## src/rtl/ram_master.sv

```systemverilog
// ram_master: CPU-side initiator for a level-sensitive asynchronous RAM port.
// Serves READ, WRITE and ADD (read-modify-write) requests one at a time.
module ram_master #(
  parameter int unsigned addr_bits     = 16,
  parameter int unsigned data_bits     = 8,
  parameter int unsigned settle_cycles = 1
) (
  input  logic                 clk,
  input  logic                 rst_n,
  input  logic                 req_valid,
  output logic                 req_ready,
  input  logic [1:0]           req_op,
  input  logic [addr_bits-1:0] req_address,
  input  logic [data_bits-1:0] req_wdata,
  output logic                 resp_valid,
  output logic [data_bits-1:0] resp_data,
  output logic                 ram_write_enable,
  output logic [addr_bits-1:0] ram_address,
  output logic [data_bits-1:0] ram_data_in,
  input  logic [data_bits-1:0] ram_data_out
);

  localparam int unsigned CW =
    (settle_cycles > 1) ? $clog2(settle_cycles) : 1;
  localparam logic [CW-1:0] CNT_LAST = CW'(settle_cycles - 1);

  localparam logic [1:0] OP_WRITE = 2'b01;
  localparam logic [1:0] OP_ADD   = 2'b10;

  typedef enum logic [2:0] {
    IDLE,
    RD_WAIT,
    WR_SETUP,
    WR_STROBE,
    DONE
  } state_e;

  state_e               state_q, state_d;
  logic [CW-1:0]        cnt_q, cnt_d;
  logic                 is_add_q, is_add_d;
  logic [data_bits-1:0] delta_q, delta_d;
  logic [addr_bits-1:0] addr_q, addr_d;
  logic [data_bits-1:0] din_q, din_d;
  logic                 we_q, we_d;
  logic                 rvalid_q, rvalid_d;
  logic [data_bits-1:0] rdata_q, rdata_d;

  // Ready only while idle and out of reset, so nothing is taken during reset.
  assign req_ready        = rst_n && (state_q == IDLE);
  assign resp_valid       = rvalid_q;
  assign resp_data        = rdata_q;
  assign ram_write_enable = we_q;
  assign ram_address      = addr_q;
  assign ram_data_in      = din_q;

  // Next-state and registered-output logic of the RAM sequencer.
  always_comb begin
    state_d  = state_q;
    cnt_d    = cnt_q;
    is_add_d = is_add_q;
    delta_d  = delta_q;
    addr_d   = addr_q;
    din_d    = din_q;
    we_d     = we_q;
    rvalid_d = 1'b0;
    rdata_d  = rdata_q;
    unique case (state_q)
      IDLE: begin
        if (req_valid) begin
          addr_d   = req_address;
          cnt_d    = '0;
          is_add_d = (req_op == OP_ADD);
          delta_d  = req_wdata;
          if (req_op == OP_WRITE) begin
            din_d   = req_wdata;
            state_d = WR_SETUP;
          end else begin
            state_d = RD_WAIT;
          end
        end
      end
      RD_WAIT: begin
        if (cnt_q == CNT_LAST) begin
          if (is_add_q) begin
            din_d   = ram_data_out + delta_q;
            state_d = WR_SETUP;
          end else begin
            rdata_d  = ram_data_out;
            rvalid_d = 1'b1;
            state_d  = DONE;
          end
        end else begin
          cnt_d = cnt_q + 1'b1;
        end
      end
      WR_SETUP: begin
        we_d    = 1'b1;
        cnt_d   = '0;
        state_d = WR_STROBE;
      end
      WR_STROBE: begin
        if (cnt_q == CNT_LAST) begin
          we_d     = 1'b0;
          rdata_d  = din_q;
          rvalid_d = 1'b1;
          state_d  = DONE;
        end else begin
          cnt_d = cnt_q + 1'b1;
        end
      end
      DONE: begin
        state_d = IDLE;
      end
      default: begin
        state_d = IDLE;
        we_d    = 1'b0;
      end
    endcase
  end

  // State and output registers; reset aborts any transaction at once.
  always_ff @(posedge clk or negedge rst_n) begin
    if (!rst_n) begin
      state_q  <= IDLE;
      cnt_q    <= '0;
      is_add_q <= 1'b0;
      delta_q  <= '0;
      addr_q   <= '0;
      din_q    <= '0;
      we_q     <= 1'b0;
      rvalid_q <= 1'b0;
      rdata_q  <= '0;
    end else begin
      state_q  <= state_d;
      cnt_q    <= cnt_d;
      is_add_q <= is_add_d;
      delta_q  <= delta_d;
      addr_q   <= addr_d;
      din_q    <= din_d;
      we_q     <= we_d;
      rvalid_q <= rvalid_d;
      rdata_q  <= rdata_d;
    end
  end

endmodule

```

## config.mk

```make
export PLATFORM = ihp-sg13g2
export DESIGN_NAME = ram_master
export DESIGN_NICKNAME = d
export VERILOG_FILES = /design/src/rtl/ram_master.sv
export SDC_FILE = /design/constraint.sdc
export NUM_CORES = 1
export LEC_CHECK = 0
export ABC_AREA = 1
export BUFFER_PORTS_ARGS = -buffer_cell sg13g2_buf_2
export CAP_MARGIN = 10
export CORE_ASPECT_RATIO = 1.5
export CORE_MARGIN = 20
export CORE_UTILIZATION = 25
export DETAILED_ROUTE_END_ITERATION = 8
export PLACE_DENSITY_LB_ADDON = 0.15
export SLEW_MARGIN = 20
export SYNTH_ARGS = -nofsm -noshare
export SYNTH_HDL_FRONTEND = slang
export SYNTH_SLANG_ARGS = --single-unit
```

## constraint.sdc

```tcl
create_clock -name clk -period 2.8 [get_ports clk]
set_input_delay 0.56 -clock clk [delete_from_list [all_inputs] [get_ports clk]]
set_output_delay 0.56 -clock clk [all_outputs]
set_load 0.02 [all_outputs]
```

# Word-level counts from Yosys, hierarchy flattened

Cells that the tools add are included.

Reduce and logical (&&, ||, !) cells: 13
Bitwise operators: 1
Muxes and demuxes: 24
$add $sub $neg: 2
Eq/ne operators: 12

Operators by type and width:

| kind                                                 | number |
|---|---|
| 2-to-1 mux 8 bit                                     | 7 |
| one-hot mux 8 bit (2 select lines)                   | 2 |
| 2-to-1 mux 3 bit                                     | 4 |
| one-hot mux 3 bit (4 select lines)                   | 1 |
| != test 2 bit (second input constant)                | 5 |
| adder 8 bit                                          | 1 |
| equality test 3 x 2 -> 1 bit (second input constant) | 2 |
| 2-to-1 mux 1 bit                                     | 6 |
| one-hot mux 1 bit (3 select lines)                   | 2 |
| AND reduction 2 bit                                  | 3 |
| AND reduction 5 bit                                  | 1 |
| AND reduction 4 bit                                  | 1 |
| nonzero test 2 bit                                   | 2 |
| equality test 3 x 1 -> 1 bit (second input constant) | 1 |
| equality test 3 bit (second input constant)          | 1 |
| zero test 3 bit                                      | 1 |
| AND reduction 3 bit                                  | 1 |
| nonzero test 3 bit                                   | 1 |
| OR reduction 3 bit                                   | 1 |
| equality test 2 x 1 -> 1 bit (second input constant) | 1 |
| equality test 2 bit (second input constant)          | 1 |
| 2-to-1 mux 2 bit                                     | 1 |
| != test 2 x 1 -> 1 bit (second input constant)       | 1 |
| one-hot mux 1 bit (2 select lines)                   | 1 |
| other kinds (4)                                      | 4 |

Logic and storage cells: 61
Register bits after elaboration: 47
Input port bits: 37
Output and inout port bits: 35

# Longest topological paths before layout

Gate-level depths: netlist (run 1).

Depth after elaboration: 4
Mapped depth: 15

# Worst setup path before layout (run 1)

Ideal clock, no wire load.

Kind: input port to flip-flop
From: in ram_data_out[0]
To: reg din_q[7], in the netlist ram_data_in[7]
Arrival time: 1.339 ns
Buffers on the path: 0
Setup slack: 1.342 ns
Cell stages on the path: 15
Setup time: 0.119 ns
Path through: nand2_2 -> o21ai_1 -> nand2_1 -> nand2_2 -> nand2_2 -> nand2_2 -> nand2_2 -> nand2_2 -> nand2_2 -> nand3_1 -> nand2_1 -> nand2_1 -> nand3_1 -> nand2_1 -> nand2_1

Longest elaborated chain between the ends: 4

RTL lines:

| element                            | line | text |
|---|---|---|
| start: declaration                 | 20   | `input logic [data_bits-1:0] ram_data_out` |
| adder 8 bit                        | 85   | `din_d = ram_data_out + delta_q;` |
| 2-to-1 mux 8 bit                   | 84   | `if (is_add_q) begin` |
| 2-to-1 mux 8 bit                   | 83   | `if (cnt_q == CNT_LAST) begin` |
| one-hot mux 8 bit (2 select lines) | 67   | `unique case (state_q)` |
| end signal: assignment             | 139  | `din_q <= din_d;` |
| end: declaration                   | 43   | `logic [data_bits-1:0] din_q, din_d;` |

No other way between the ends. The select of a mux whose other input is x is not followed.
A chain may end at the register's enable or synchronous reset.

# Final worst setup path (run 1)

From: in req_valid
To: reg addr_q[13], in the netlist ram_address[13]

Longest elaborated chain between the ends: 1

RTL lines:

| element                              | line | text |
|---|---|---|
| start: declaration                   | 10   | `input logic req_valid,` |
| AND reduction 2 bit (no source line) | n/a  |  |
| end signal: assignment               | 138  | `addr_q <= addr_d;` |
| end: declaration                     | 42   | `logic [addr_bits-1:0] addr_q, addr_d;` |

No other way between the ends.

==> summary.txt, run 1 <==
======================================================================================
Run status                                                                finished, final reports clean
Hold WC Path Type                                                         register to register
Area occupied by multi-input gates                                         0.00149 mm²
Part of the power in the clock network                                           15.0%
Post-route worst setup slack                                                   1.18 ns
Routed Metal3 length                                                           3.78 mm
Capture endpoint of the worst hold path                                   resp_data[5]
Proportion of power drawn by combinational gates                                 32.4%
Hold Path Cell Cnt                                                                   2
Die Ht                                                                          193 µm
Capture point of the worst reg-to-reg path                                ram_address[13]
Commonest non-fill, non-tap cell in the layout                            sg13g2_buf_2
Final routed wirelength across all metal layers                                8.62 mm
Transition time of the tightest slew-check pin                                0.414 ns
CTS HTree Levels                                                                     3
Post-synthesis sequential element count                                             46
Static leakage                                                                  653 nW
Post-cts gate resize count                                                           0
Most frequent cells in the layout                                         sg13g2_buf_2 (73), sg13g2_dfrbpq_1 (46), sg13g2_nand2_1 (29)
Length of routed Metal4 wiring                                                   20 µm
Dpl cells                                                                          302
Max-fanout violation count                                                           0
Post-DR vias/cell                                                                 5.48
Final weighted congestion in routability-driven placement                        0.489
First-pass GRT wire length                                                     12.8 mm
Clock slew at the register clock pins of the worst setup and hold paths        0.03 ns
Sort of element at the end of the critical path                               register
Synth-to-Final Area Change                                                       23.4%
Number of clock sinks                                                               46
Worst reg2reg path depth                                                             6
Total setup violations reported at the end of the flow                               0
Crit path kind                                                            input pin to register
Reg-to-reg slack, setup                                                        1.30 ns
Post-detailed-placement half-perimeter wirelength                              6.99 mm
Part of the power in registers                                                   52.6%
Share of synthesized area occupied by flip-flops and latches                     57.4%
Number of buffers inserted to repair setup after CTS                                 0
Distinct cells, synth                                                               21
Standard-cell rows                                                                  39
First-pass DRT Iterations                                                            4
Post-route Metal2 wirelength                                                   4.81 mm
FF/Latch Area                                                              0.00225 mm²
Library cell occupying the most area in the post-synthesis netlist        sg13g2_dfrbpq_1
Post-cts hold buffer count                                                           0
DR DRC count                                                                         0
RSZ-0062 raised after global routing                                             false
Number of cells in the finished layout apart from fillers                          313
Final Critical Period                                                          1.62 ns
Internal power                                                                 1.93 mW
Synth warn                                                                           1
All-layer global routing usage                                                   4.47%
Clock Tree Buf Depth                                                                 2
Worst vdd rail ir drop                                                         2340 µV
Worst Setup Start Kind                                                       input pin
DR vias                                                                           1714
Final Cycle Share                                                                57.9%
Congestion Overflow GR                                                               0
Master cell of the clock root buffer                                      sg13g2_buf_8
Via count of the first global-routing pass                                        1938
PwrDens                                                                     558 mW/mm²
# Max-Cap Violations                                                                 0
Critical-path maximum fanout                                                         8
TritonCTS clock tree                                                             built
Tap cell instance count                                                              0
Net switching power of the design                                               773 µW
Clk Latency, worst-skew pair                                                   0.17 ns
Number of max-slew violations in the final report                                    0
Synthesized area per cell                                                     17.7 µm²
Core area                                                                   0.0150 mm²
Pin count of the biggest net entering global routing                                 9
Diodes inserted                                                                      0
Dpl ws                                                                        0.942 ns
Worst flop-to-flop path startpoint                                          state_q[2]
Worst Skew                                                                  0.00388 ns
Nets in the synthesized netlist                                                    259
Antenna viol nets, final                                                             0
Initial antenna violation count                                                      0
Startpoint of the worst hold path                                         resp_data[5]
Setup tns final                                                                   0 ns
Detailed Route Iter0 Violations                                                     66
Horiz. Die Dim                                                                  142 µm
Net Sw Frac                                                                      28.6%
Number of primary I/O pins                                                          72
Slew margin rel.                                                                 83.5%
Required time at the endpoint of the critical path                             2.86 ns
Layout Nets                                                                        350
Floorplan die area                                                          0.0275 mm²
Inserted Clock Buffers                                                               9
Gate count after technology mapping                                                222
Leading post-synthesis cells by cell area                                 sg13g2_dfrbpq_1 (57%), sg13g2_mux2_1 (8.3%), sg13g2_a21oi_1 (6.2%), sg13g2_nand2_1 (5.4%), sg13g2_nor2_1 (4.6%)
Critical path data arrival time                                                1.68 ns
Filler cell count                                                                 1029
Combined area of all synthesized cells                                     0.00393 mm²
Starting Density                                                                 26.2%
Hold violation count in the final report                                             0
Drt wl/cell                                                                    27.5 µm
Number of I/O port buffers                                                          71
Fraction of final layout cells sized beyond drive strength 1                     29.4%
Maximum achievable frequency                                                 0.616 GHz
Top cell type's share of synthesized area                                        57.4%
======================================================================================
[cell families after synthesis]
logic type	share of synthesized area [%]
AND/OR/NAND/NOR	14.8
AO/OA/AOI/OAI	11.5
flip-flops	57.4
buffers and inverters	4.67
multiplexers	8.32
XOR/XNOR	3.33
[sequential cells by signal, summed over array words and instances, names as in the netlist]
name              flops
ram_address          16
delta_q               8
ram_data_in           8
resp_data             8
state_q               3
is_add_q              1
ram_write_enable      1
resp_valid            1
[through the flow]
| stage | area [µm²] | util [%] | power (mW) | hold slack, ns |
|---|---|---|---|---|
| finish | 4850 | 32.3 | 2.70 | 0.303 |
| floorplan | 3930 | - | 1.99 | 0.279 |
| global placement | 4620 | 30.8 | 2.33 | 0.294 |
| detailed placement | 4620 | 30.8 | 2.33 | 0.294 |
| CTS | 4850 | 32.3 | 2.75 | 0.306 |
| global route | 4850 | 32.3 | 2.88 | 0.317 |
[cell usage after synthesis]
cell type / number
sg13g2_buf_4: 2
sg13g2_nand2_2: 7
sg13g2_xnor2_1: 1
sg13g2_nand3_1: 6
sg13g2_nor2_1: 25
sg13g2_nand2b_1: 3
sg13g2_a21oi_1: 27
sg13g2_nand2_1: 29
sg13g2_inv_2: 1
sg13g2_or2_2: 1
sg13g2_nor2_2: 1
sg13g2_inv_1: 20
sg13g2_a22oi_1: 5
sg13g2_o21ai_1: 14
sg13g2_buf_2: 1
sg13g2_nor2b_1: 1
sg13g2_xor2_1: 8
sg13g2_dfrbpq_1: 46
sg13g2_buf_1: 4
sg13g2_a21o_1: 2
sg13g2_mux2_1: 18
[power groups by stage]
stage | clock (mW) | sequential [mW] | combinational (mW)
final | 0.406 | 1.42 | 0.877
after detailed placement | 0 | 1.43 | 0.898
after global routing | 0.447 | 1.45 | 0.978
after CTS | 0.420 | 1.43 | 0.903
after global placement | 0 | 1.44 | 0.891
after floorplan | 0 | 1.54 | 0.447
[layer usage]
metal | GRT usage [%] | share of wire, % | vias up
Metal3 | 6.94 | 44 | 4
Metal2 | 11.4 | 56 | 759
Metal1 | - | - | 951
Metal4 | 0 | 0.23 | 0
Metal5 | 0 | 0 | -
[worst max-delay path by stage]
stage / startpoint / endpoint / slack [ns] / depth (start not counted)
floorplan: ram_data_out[0] / ram_data_in[7] / 1.34 / 15
detailed placement: req_valid / ram_address[13] / 0.94 / 6
global placement: req_valid / ram_address[12] / 1.06 / 6
finish: req_valid / ram_address[13] / 1.18 / 6
global route: req_valid / ram_address[2] / 1.05 / 6
CTS: req_valid / ram_address[13] / 1.15 / 6
[critical path, stage by stage]
cell            delay (ns)
sg13g2_buf_2          0.06
sg13g2_nand2_1        0.07
sg13g2_nor2_1         0.34
sg13g2_buf_2          0.22
sg13g2_buf_1          0.22
sg13g2_mux2_1         0.21
[cell type report]
| class | count | area share [%] |
|---|---|---|
| clock buffers | 9 | 4.38 |
| flip-flops and latches | 46 | 46.5 |
| clock inverters | 2 | 0.225 |
| inverters | 21 | 2.40 |
| repair buffers | 87 | 15.8 |
| multi-input cells | 148 | 30.7 |
No activity file was read; power rests on OpenSTA's default activity.
==> run 2: changes to the inputs <==
Settings changed: ABC_AREA 1 to 0.
Clock period 2.8 ns to 1.4 ns, I/O delays scaled along.
==> run 2 against run 1 <==
  * Clock power rose by 100%
  * Sequential share of layout area fell by 2.9 points
  * Register-to-register slack got worse by 1.2 ns
  * Sequential cell count did not move
  * Power rose by 110%
  * Global-route usage barely moved
  * Clock-buffer cell count did not move
  * Sequential power rose by 110%
  * Combinational power rose by 130%
==> summary.txt, run 2 <==
======================================================================================
Post-DR vias/cell                                                                 5.52
Critical path data arrival time                                                1.37 ns
Slew margin rel.                                                                 90.1%
Post-route worst setup slack                                                 0.0903 ns
Starting Density                                                                 26.0%
Required time at the endpoint of the critical path                             1.46 ns
Final core area utilization                                                      32.7%
TritonCTS clock tree                                                             built
Dpl cells                                                                          301
Tap cell instance count                                                              0
Total setup violations reported at the end of the flow                               0
Final Cycle Share                                                                93.5%
CTS HTree Levels                                                                     3
Number of max-slew violations in the final report                                    0
Proportion of power drawn by combinational gates                                 34.6%
Share of synthesized area occupied by flip-flops and latches                     54.7%
Congestion Overflow GR                                                               0
Setup tns final                                                                   0 ns
Max-fanout violation count                                                           0
Most frequent cell after synthesis                                        sg13g2_dfrbpq_1
Layout Nets                                                                        351
Fraction of the mapped netlist area in compound gates                            8.67%
Length of routed Metal4 wiring                                                   68 µm
Antenna viol nets, final                                                             0
Diodes inserted                                                                      0
Pin count of the biggest net entering global routing                                 9
Maximum achievable frequency                                                 0.764 GHz
Static leakage                                                                  689 nW
Floorplan die area                                                          0.0286 mm²
Number of cells in the finished layout apart from fillers                          314
Commonest non-fill, non-tap cell in the layout                            sg13g2_buf_2
Mux cell area share after synthesis                                              17.2%
Worst Setup Start Kind                                                        register
Number of clock sinks                                                               46
Final Critical Period                                                          1.31 ns
Clock Tree Buf Depth                                                                 2
Library cell occupying the most area in the post-synthesis netlist        sg13g2_dfrbpq_1
Synth-to-Final Area Change                                                       25.5%
Synthesized area per cell                                                     19.7 µm²
Minimum hold slack                                                            0.292 ns
Routed Metal3 length                                                           4.10 mm
Standard-cell rows                                                                  40
Core area                                                                   0.0158 mm²
Most numerous cell types in the synthesized netlist                       sg13g2_dfrbpq_1 (46), sg13g2_mux2_1 (38), sg13g2_o21ai_1 (19)
Drt wl/cell                                                                    28.2 µm
Inserted Clock Buffers                                                               9
Worst Skew                                                                  0.00291 ns
Area of all placed cells without fillers                                   0.00517 mm²
Hold violation count in the final report                                             0
DR vias                                                                           1732
RSZ-0062 raised after global routing                                             false
Top cell type's share of synthesized area                                        54.7%
Transition time of the tightest slew-check pin                                0.248 ns
Crit path kind                                                            register to register
First-pass DRT Iterations                                                            4
Post-synthesis sequential element count                                             46
Final weighted congestion in routability-driven placement                        0.553
First-pass GRT wire length                                                     13.5 mm
Distinct cells, synth                                                               27
Post-route Metal2 wirelength                                                   4.68 mm
Most instantiated flip-flop cell in the synthesis netlist                 sg13g2_dfrbpq_1
DR DRC count                                                                         0
Internal power                                                                 4.17 mW
Net switching power of the design                                              1.62 mW
Fraction of final layout cells sized beyond drive strength 1                     29.0%
Most frequent cells in the layout                                         sg13g2_buf_2 (73), sg13g2_dfrbpq_1 (44), sg13g2_mux2_1 (38)
Part of the power in the clock network                                           14.0%
Gate count after technology mapping                                                209
Horiz. Die Dim                                                                  145 µm
Sort of element at the end of the critical path                               register
Net Sw Frac                                                                      27.9%
All-layer global routing usage                                                   4.49%
Run status                                                                finished, final reports clean
Dpl ws                                                                      -0.0249 ns
Master cell of the clock root buffer                                      sg13g2_buf_8
Pwr Total                                                                      5.79 mW
Critical-path maximum fanout                                                         5
Clk Latency, worst-skew pair                                                   0.18 ns
PwrDens                                                                    1120 mW/mm²
Hold Path Cell Cnt                                                                   2
Final routed wirelength across all metal layers                                8.84 mm
Simple-gate area share of the yosys netlist                                      12.9%
# Max-Cap Violations                                                                 0
Nets in the synthesized netlist                                                    246
Number of primary I/O pins                                                          72
Post-detailed-placement half-perimeter wirelength                              7.33 mm
Clock slew at the register clock pins of the worst setup and hold paths        0.03 ns
Part of the power in registers                                                   51.4%
Post-detailed-placement cell area                                          0.00493 mm²
Hold WC Path Type                                                         input pin to register
Via count of the first global-routing pass                                        1919
Post-cts hold buffer count                                                           0
Synth warn                                                                           1
Detailed Route Iter0 Violations                                                     36
Initial antenna violation count                                                      0
Main combinational cell family by area after synthesis                    multiplexers
Worst vdd rail ir drop                                                         8370 µV
Max reg flops                                                                       16
Combined area of all synthesized cells                                     0.00412 mm²
Worst reg2reg path depth                                                             7
Die Ht                                                                          197 µm
Number of I/O port buffers                                                          71
Xor/xnor cell area share of the yosys netlist                                    4.23%
Leading post-synthesis cells by cell area                                 sg13g2_dfrbpq_1 (55%), sg13g2_mux2_1 (17%), sg13g2_o21ai_1 (4.2%), sg13g2_nand2_1 (3.0%), sg13g2_xnor2_1 (2.8%)
======================================================================================
==> run 2: worst max-delay path: stages (launching register included) <==
cell and delay, ns:
sg13g2_dfrbpq_2 0.20, sg13g2_a21o_1 0.12, sg13g2_a221oi_1 0.17, sg13g2_buf_2 0.14
sg13g2_o21ai_1 0.12, sg13g2_a221oi_1 0.20, sg13g2_mux2_1 0.20, sg13g2_nand3_1 0.04
==> run 2: cell families (layout without fill, tap and decap cells) <==
family / after synthesis / count (layout)
AND/OR/NAND/NOR: 62 / 62
XOR/XNOR: 12 / 12
AO/OA/AOI/OAI: 36 / 36
multiplexers: 39 / 39
flip-flops: 46 / 46
buffers and inverters: 14 / 119
==> run 2: repair_timing <==
action / in CTS / in global routing
setup buffers: 0 / 2
resized for setup: 0 / 3
setup endpoints to repair: 0 / 2
==> run 2: layout make-up <==
| class | count | area, µm² |
|---|---|---|
| inverter | 6 | 32.7 |
| clock buffer | 9 | 212 |
| clock inverter | 2 | 10.9 |
| sequential | 46 | 2260 |
| timing repair buffer | 102 | 889 |
| multi-input combinational | 149 | 1770 |
| fill | 1072 | 10600 |
==> run 2: power groups by stage <==
stage	clock network, mW	logic [mW]	registers [mW]
after global routing	0.885	2.21	3.05
final	0.811	2.00	2.98
after CTS	0.840	2.03	2.98
after global placement	0	2.02	2.98
after floorplan	0	1.09	3.19
after detailed placement	0	2.03	2.99
==> run 2: worst paths after layout <==
check                               startpoint              to  slack, ns
worst min-delay path            req_address[7]  ram_address[7]       0.29
min in group asynchronous                rst_n      delta_q[6]       0.52
worst max register to register      delta_q[0]  ram_data_in[6]       0.09
max in group asynchronous                rst_n    resp_data[1]       0.53
worst max-delay path                delta_q[0]  ram_data_in[6]       0.09
worst min register to register  ram_data_in[2]  ram_data_in[2]       0.30
==> run 2: layer usage <==
layer,track usage (%),part of all wire [%],vias to the layer above
Metal5,0,0,-
Metal4,0,0.77,0
Metal3,7.14,46,12
Metal2,11.3,53,744
Metal1,-,-,976
